$ cat config.mk
export PLATFORM = asap7
export DESIGN_NAME = add_vec_engine_ccip
export DESIGN_NICKNAME = d
export VERILOG_FILES = /design/src/rtl/add_vec_pkg.sv /design/src/rtl/add_vec_lanes.sv /design/src/rtl/add_vec_engine_ccip.sv
export SDC_FILE = /design/constraint.sdc
export NUM_CORES = 2
export LEC_CHECK = 0
export BUFFER_PORTS_ARGS = -buffer_cell BUFx2_ASAP7_75t_R
export CORE_UTILIZATION = 54
export CORNER = BC
export DETAILED_ROUTE_END_ITERATION = 8
export PLACE_DENSITY = 0.9
export SYNTH_ARGS = -nofsm -noshare
export SYNTH_HDL_FRONTEND = slang
export SYNTH_HIERARCHICAL = 1
export SYNTH_MINIMUM_KEEP_SIZE = 0
export SYNTH_SLANG_ARGS = --single-unit
export TNS_END_PERCENT = 100
$ cat constraint.sdc
# times in ps, capacitances in fF
create_clock -name clk -period 380 [get_ports clk]
set_input_delay 57 -clock clk [delete_from_list [all_inputs] [get_ports clk]]
set_output_delay 57 -clock clk [all_outputs]
set_load 2 [all_outputs]
$ cat src/rtl/add_vec_pkg.sv
// Shared types and constants for the CCI-P vector-add engine.
package add_vec_pkg;

  typedef enum logic [2:0] {
    S_IDLE,
    S_RD_A,
    S_RD_B,
    S_WAIT_RSP,
    S_WRITE,
    S_DRAIN,
    S_DONE
  } t_state;

  localparam logic [2:0] CSR_SRC_A     = 3'd0;
  localparam logic [2:0] CSR_SRC_B     = 3'd1;
  localparam logic [2:0] CSR_DST       = 3'd2;
  localparam logic [2:0] CSR_NUM_LINES = 3'd3;
  localparam logic [2:0] CSR_START     = 3'd4;

  localparam int unsigned TAG_BIT = 0;
  localparam logic        TAG_A   = 1'b0;
  localparam logic        TAG_B   = 1'b1;

  localparam int unsigned CL_ADDR_W = 42;
  localparam int unsigned LINE_W    = 512;
  localparam int unsigned MDATA_W   = 16;

endpackage

$ cat src/rtl/add_vec_lanes.sv
// NUM_LANES x LANE_W unsigned adder, optional clamp on carry out, one output register.
module add_vec_lanes #(
  parameter int unsigned LANE_W    = 8,
  parameter int unsigned NUM_LANES = 64,
  parameter int unsigned SATURATE  = 0
) (
  input  logic                          clk,
  input  logic                          rst_n,
  input  logic                          in_valid_i,
  input  logic [NUM_LANES*LANE_W-1:0]   a_i,
  input  logic [NUM_LANES*LANE_W-1:0]   b_i,
  output logic [NUM_LANES*LANE_W-1:0]   sum_o,
  output logic                          valid_o
);

  localparam int unsigned DW = NUM_LANES * LANE_W;

  logic [DW-1:0]   sum_d;
  logic [DW-1:0]   sum_q;
  logic            valid_q;
  logic [LANE_W:0] lane_sum;

  always_comb begin
    sum_d    = '0;
    lane_sum = '0;
    for (int unsigned k = 0; k < NUM_LANES; k++) begin
      lane_sum = {1'b0, a_i[k*LANE_W +: LANE_W]} + {1'b0, b_i[k*LANE_W +: LANE_W]};
      if ((SATURATE != 0) && lane_sum[LANE_W]) begin
        sum_d[k*LANE_W +: LANE_W] = '1;
      end else begin
        sum_d[k*LANE_W +: LANE_W] = lane_sum[LANE_W-1:0];
      end
    end
  end

  always_ff @(posedge clk or negedge rst_n) begin
    if (!rst_n) begin
      sum_q   <= '0;
      valid_q <= 1'b0;
    end else begin
      sum_q   <= sum_d;
      valid_q <= in_valid_i;
    end
  end

  assign sum_o   = sum_q;
  assign valid_o = valid_q;

endmodule

$ cat src/rtl/add_vec_engine_ccip.sv
// Vector-add engine: reads lines A and B over CCI-P c0, writes lane sums over c1,
// for NUM_LINES consecutive cache lines.
module add_vec_engine_ccip
  import add_vec_pkg::*;
#(
  parameter int unsigned LANE_W    = 8,
  parameter int unsigned NUM_LANES = 64,
  parameter int unsigned SATURATE  = 0,
  parameter int unsigned CNT_W     = 16
) (
  input  logic                 clk,
  input  logic                 reset_n,
  input  logic                 csr_wr_valid,
  input  logic [2:0]           csr_wr_idx,
  input  logic [63:0]          csr_wr_data,
  output logic                 c0_req_valid,
  output logic [41:0]          c0_req_addr,
  output logic [15:0]          c0_req_mdata,
  input  logic                 c0_almfull,
  input  logic                 c0_rsp_valid,
  input  logic [15:0]          c0_rsp_mdata,
  input  logic [511:0]         c0_rsp_data,
  output logic                 c1_req_valid,
  output logic [41:0]          c1_req_addr,
  output logic [511:0]         c1_req_data,
  input  logic                 c1_almfull,
  input  logic                 c1_rsp_valid,
  output logic                 busy,
  output logic                 done,
  output logic [CNT_W-1:0]     lines_done
);

  localparam int unsigned DW = NUM_LANES * LANE_W;

  t_state state_q, state_d;

  logic [CL_ADDR_W-1:0] cfg_src_a_q, cfg_src_b_q, cfg_dst_q;
  logic [CNT_W-1:0]     cfg_num_q;
  logic [CL_ADDR_W-1:0] job_src_a_q, job_src_b_q, job_dst_q;
  logic [CNT_W-1:0]     job_num_q;
  logic [CNT_W-1:0]     idx_q, idx_d;
  logic [CNT_W-1:0]     lines_q;
  logic                 have_a_q, have_b_q;
  logic [DW-1:0]        buf_a_q, buf_b_q;
  logic [DW-1:0]        sum;
  logic                 sum_valid;
  logic                 start_ok, rsp_ours, cap_a, cap_b, wr_fire;

  assign start_ok = csr_wr_valid && (csr_wr_idx == CSR_START) &&
                    ((state_q == S_IDLE) || (state_q == S_DONE));

  // Responses only count while a read pair is outstanding; foreign tags are dropped.
  assign rsp_ours = c0_rsp_valid && (c0_rsp_mdata[MDATA_W-1:1] == '0) &&
                    ((state_q == S_RD_B) || (state_q == S_WAIT_RSP));
  assign cap_a    = rsp_ours && (c0_rsp_mdata[TAG_BIT] == TAG_A) && !have_a_q;
  assign cap_b    = rsp_ours && (c0_rsp_mdata[TAG_BIT] == TAG_B) && !have_b_q;

  always_ff @(posedge clk or negedge reset_n) begin
    if (!reset_n) begin
      cfg_src_a_q <= '0;
      cfg_src_b_q <= '0;
      cfg_dst_q   <= '0;
      cfg_num_q   <= '0;
      job_src_a_q <= '0;
      job_src_b_q <= '0;
      job_dst_q   <= '0;
      job_num_q   <= '0;
    end else begin
      if (csr_wr_valid) begin
        case (csr_wr_idx)
          CSR_SRC_A:     cfg_src_a_q <= csr_wr_data[CL_ADDR_W-1:0];
          CSR_SRC_B:     cfg_src_b_q <= csr_wr_data[CL_ADDR_W-1:0];
          CSR_DST:       cfg_dst_q   <= csr_wr_data[CL_ADDR_W-1:0];
          CSR_NUM_LINES: cfg_num_q   <= csr_wr_data[CNT_W-1:0];
          default: ;
        endcase
      end
      if (start_ok) begin
        job_src_a_q <= cfg_src_a_q;
        job_src_b_q <= cfg_src_b_q;
        job_dst_q   <= cfg_dst_q;
        job_num_q   <= cfg_num_q;
      end
    end
  end

  always_ff @(posedge clk or negedge reset_n) begin
    if (!reset_n) begin
      state_q  <= S_IDLE;
      idx_q    <= '0;
      lines_q  <= '0;
      have_a_q <= 1'b0;
      have_b_q <= 1'b0;
      buf_a_q  <= '0;
      buf_b_q  <= '0;
    end else begin
      state_q <= state_d;
      idx_q   <= idx_d;
      if (start_ok) begin
        lines_q <= '0;
      end else if (c1_rsp_valid && busy && (lines_q != '1)) begin
        lines_q <= lines_q + 1'b1;
      end
      if (start_ok || wr_fire) begin
        have_a_q <= 1'b0;
        have_b_q <= 1'b0;
      end else begin
        if (cap_a) have_a_q <= 1'b1;
        if (cap_b) have_b_q <= 1'b1;
      end
      if (cap_a) buf_a_q <= c0_rsp_data[DW-1:0];
      if (cap_b) buf_b_q <= c0_rsp_data[DW-1:0];
    end
  end

  add_vec_lanes #(
    .LANE_W    (LANE_W),
    .NUM_LANES (NUM_LANES),
    .SATURATE  (SATURATE)
  ) u_lanes (
    .clk        (clk),
    .rst_n      (reset_n),
    .in_valid_i (have_a_q & have_b_q),
    .a_i        (buf_a_q),
    .b_i        (buf_b_q),
    .sum_o      (sum),
    .valid_o    (sum_valid)
  );

  always_comb begin
    state_d      = state_q;
    idx_d        = idx_q;
    wr_fire      = 1'b0;
    c0_req_valid = 1'b0;
    c0_req_addr  = '0;
    c0_req_mdata = '0;
    c1_req_valid = 1'b0;
    c1_req_addr  = '0;
    c1_req_data  = '0;
    case (state_q)
      S_IDLE, S_DONE: begin
        if (start_ok) begin
          idx_d   = '0;
          state_d = (cfg_num_q == '0) ? S_DONE : S_RD_A;
        end
      end
      S_RD_A: begin
        if (!c0_almfull) begin
          c0_req_valid          = 1'b1;
          c0_req_addr           = job_src_a_q + CL_ADDR_W'(idx_q);
          c0_req_mdata[TAG_BIT] = TAG_A;
          state_d               = S_RD_B;
        end
      end
      S_RD_B: begin
        if (!c0_almfull) begin
          c0_req_valid          = 1'b1;
          c0_req_addr           = job_src_b_q + CL_ADDR_W'(idx_q);
          c0_req_mdata[TAG_BIT] = TAG_B;
          state_d               = S_WAIT_RSP;
        end
      end
      S_WAIT_RSP: begin
        if (have_a_q && have_b_q) state_d = S_WRITE;
      end
      S_WRITE: begin
        if (sum_valid && !c1_almfull) begin
          wr_fire                 = 1'b1;
          c1_req_valid            = 1'b1;
          c1_req_addr             = job_dst_q + CL_ADDR_W'(idx_q);
          c1_req_data[DW-1:0]     = sum;
          idx_d                   = idx_q + 1'b1;
          state_d                 = (idx_d < job_num_q) ? S_RD_A : S_DRAIN;
        end
      end
      S_DRAIN: begin
        if (lines_q == job_num_q) state_d = S_DONE;
      end
      default: state_d = S_IDLE;
    endcase
  end

  assign busy       = (state_q != S_IDLE) && (state_q != S_DONE);
  assign done       = (state_q == S_DONE);
  assign lines_done = lines_q;

endmodule

==> run metrics <==
maximum fanout along the worst path=7; die width=~55 um; RSZ-0062 raised after global routing=yes; insertion delay to the later sink of the worst-skew pair=about 110 ps; status=complete, but fails checks; final wirelength=around 59000 um; Crit Path Class=reg -> out; TritonCTS clock tree=done; Post-Synthesis Cells=10317; commonest non-fill, non-tap cell in the layout=BUFx2; CP Data Arrival Time=between 400 and 500 ps; synth unique cells=44; Comb power frac=28.5%; Post-Syn Area=~1500 um2; sequential-to-total area share from yosys stat=a little under half; Worst Hold Depth=5; Avg Inst Size Synth=approximately 0.15 um2; Core Rows=just under 200; static leakage=~1400 nW; ANT nets after route=0; Max-slew headroom=roughly 17%; core area=2780 um2; Nets=~17000; via count of the first global-routing pass=~120k; Final Max Slew Viols=0; Tot Pwr=0.0204 W; final setup vio count=429; Switching Fraction=~30%; initial core utilization=between 50% and 60%; Ports=1234; via count=between 100k and 150k; Sink Count=about 1900; largest net degree at the start of global routing=between 90 and 100; Clock Path Buffers=4; drc violations=0; Placer Congestion=0.619; Crit. End Element=output pin; Synth async-reset ratio=100%; HP Class=in -> reg; first-pass GRT wire length=roughly 73000 um; period utilization=128%; violated checks=negative setup slack; die area=about 3000 um2; Worst-Margin Slew=264 ps; Reg power frac=a little under two fifths; required time worst endpoint=roughly 320 ps; Initial DRC Count=4494; yosys warns=33; Total GRT Usage=19.5%; Worst Skew=about 14 ps; clock-pin slew on the worst setup and hold paths=16 ps; worst setup margin=-108 ps; H-Tree Level Count=3; Fmax=2050 MHz; minimum clock period=488 ps; reg2reg path depth=12; most frequent cells in the layout=3624 x BUFx2, 1858 x DFFASRHQNx1, 1858 x TIEHIx1, 1778 x INVx1, 1155 x NAND2x1; GR Overflow Total=0; share of power burned in the clock network=34.2%; peak supply drop=8.86 mV; P_int=about 0.014 W; final hold vios=0; Num CTS Buffers=100; Switch Pwr=just over 0.006 W; Vias/cell=between 8 and 9; post-route setup TNS=-8718 ps; Synth Register Bits=around 1900; number of port buffers=1196; Root Driver=BUFx16f; share of cells above drive strength 1=51.1%; total of max-cap violations=0; Die Ht=approximately 55 um; Wirelength per Cell=between 3 and 4 um; area delta synth->final=34.5%; Synth Flop Type=DFFASRHQNx1; drt pass-1 iters=8; Startpoint Class=register; Post-DP HPWL=around 26000 um; n_diodes=0; pwr/cell area=roughly 10000 nW/um2
## power by group through the flow
| stage | Combinational (W) | Sequential [W] | Clock, W |
|---|---|---|---|
| final | 0.00581 | 0.00761 | 0.00696 |
| after global placement | 0.00451 | 0.00775 | 0 |
| after CTS | 0.00539 | 0.00760 | 0.00671 |
| after floorplan | 0.00348 | 0.00766 | 0 |
| after global routing | 0.00593 | 0.00762 | 0.00706 |
| after detailed placement | 0.00455 | 0.00776 | 0 |
## worst max-delay path: stages (launching register included)
cell,delay [ps]
DFFASRHQNx1,56
INVx2,15
FAx1,19
MAJx2,25
MAJx2,21
OA221x2,24
OA21x2,20
OA31x2,25
OR5x1,35
BUFx3,17
XOR2x2,23
AO32x1,26
BUFx3,18
## metrics by stage
| step | utilization [%] | instance area [um2] | hold slack (ps) | setup slack [ps] | std cells |
|---|---|---|---|---|---|
| 2_1_floorplan | - | 1590 | 40.1 | -13.9 | 12187 |
| 3_3_place_gp | 61.0 | 1700 | 41.3 | -11.0 | 13843 |
| 3_5_place_dp | 61.0 | 1700 | 41.8 | -11.9 | 13843 |
| 4_1_cts | 71.5 | 1990 | 0.00305 | -118 | 16930 |
| 5_1_grt | 73.0 | 2030 | 5.63 | -119 | 17005 |
| 6_report | 73.0 | 2030 | 17.2 | -108 | 17005 |
## cell usage after synthesis (all sizes together) (2+ instances only)
master,n,area share (%)
AND4,15,0.10
FA,65,0.88
AO222,59,0.68
AND5,62,0.48
INV,1782,5.2
AO22,26,0.23
AOI211,27,0.31
OA221,3,0.046
AO32,27,0.21
OA222,58,0.67
XNOR2,496,5.3
DFFASRHQN,1858,47
BUF,419,2.0
AO221,45,0.44
XOR2,498,5.3
NAND2,1155,6.7
MAJ,197,1.7
AOI22,5,0.048
OA22,9,0.087
OAI22,16,0.15
OR2,291,1.7
OA211,77,0.60
AO21,288,1.7
OAI21,45,0.35
AND3,101,0.59
OA21,1118,7.6
OA31,3,0.044
AOI21,147,1.1
OR5,17,0.13
OR3,83,0.48
AND2,903,5.2
NOR2,289,1.7
AO211,61,0.94
TIEHI,2,0.0058
NOR3,24,0.26
OR4,42,0.28
## per-layer routing
layer,up-vias,global-route usage [%],part of all wire [%],wire (um)
M5,324,10.5,11,6660
M1,42283,-,-,-
M6,109,0.124,0.49,288
M3,21554,42.1,49,28900
M2,70943,36.4,22,12800
M7,-,0.189,0.62,368
M4,5109,6.71,17,10300
## area by class of cell
class,instances,area (um2)
clock buffers,134,49.4
clock inverters,44,5.96
fillers,7885,752
inverters,1782,78.0
multi-input cells,6255,713
flip-flops and latches,1858,704
well taps,587,17.1
tie cells,1873,81.9
repair buffers,4472,380
## path summary, 6_finish.rpt
path | from | end | slack [ps]
setup / recovery | idx_q[1] | c0_req_addr[34] | -108
hold / removal | c0_rsp_data[229] | buf_a_q[229] | 17
setup reg to reg | idx_q[1] | state_q[2] | 15
hold reg to reg | cfg_src_a_q[10] | job_src_a_q[10] | 43
max in group asynchronous | reset_n | buf_b_q[58] | 218
min in group asynchronous | reset_n | u_lanes/sum_o[95] | 24
## state kept, by name, summed over array words and instances, names as in the netlist, 42 cells and up
register       flops
buf_a_q          512
buf_b_q          512
cfg_dst_q         42
cfg_src_a_q       42
cfg_src_b_q       42
job_dst_q         42
job_src_a_q       42
job_src_b_q       42
u_lanes/sum_o    512
## logic make-up (layout without fill, tap and decap cells)
logic type               count (synthesis)  count (layout)  synth area share, %
flip-flops                            1858            1858                 46.7
AND/OR/NAND/NOR                       2982            2982                 17.6
XOR/XNOR                               994             994                 10.6
buffers and inverters                 2201            6432                 7.21
other                                    3            1873              0.00870
adder cells (fa/ha/maj)                262             262                 2.59
AO/OA/AOI/OAI                         2017            2017                 15.2
## timing repair
| action | CTS | global route |
|---|---|---|
| endpoints found under the setup margin | 577 | 535 |
| endpoints found under the hold margin | 1271 | 0 |
| cloned | 38 | 31 |
| setup buffers | 64 | 69 |
| pin swaps | 112 | 91 |
| resized for setup | 594 | 946 |
| hold buffers | 2808 | 0 |
Note: power is estimated with default switching activity, not from simulation.
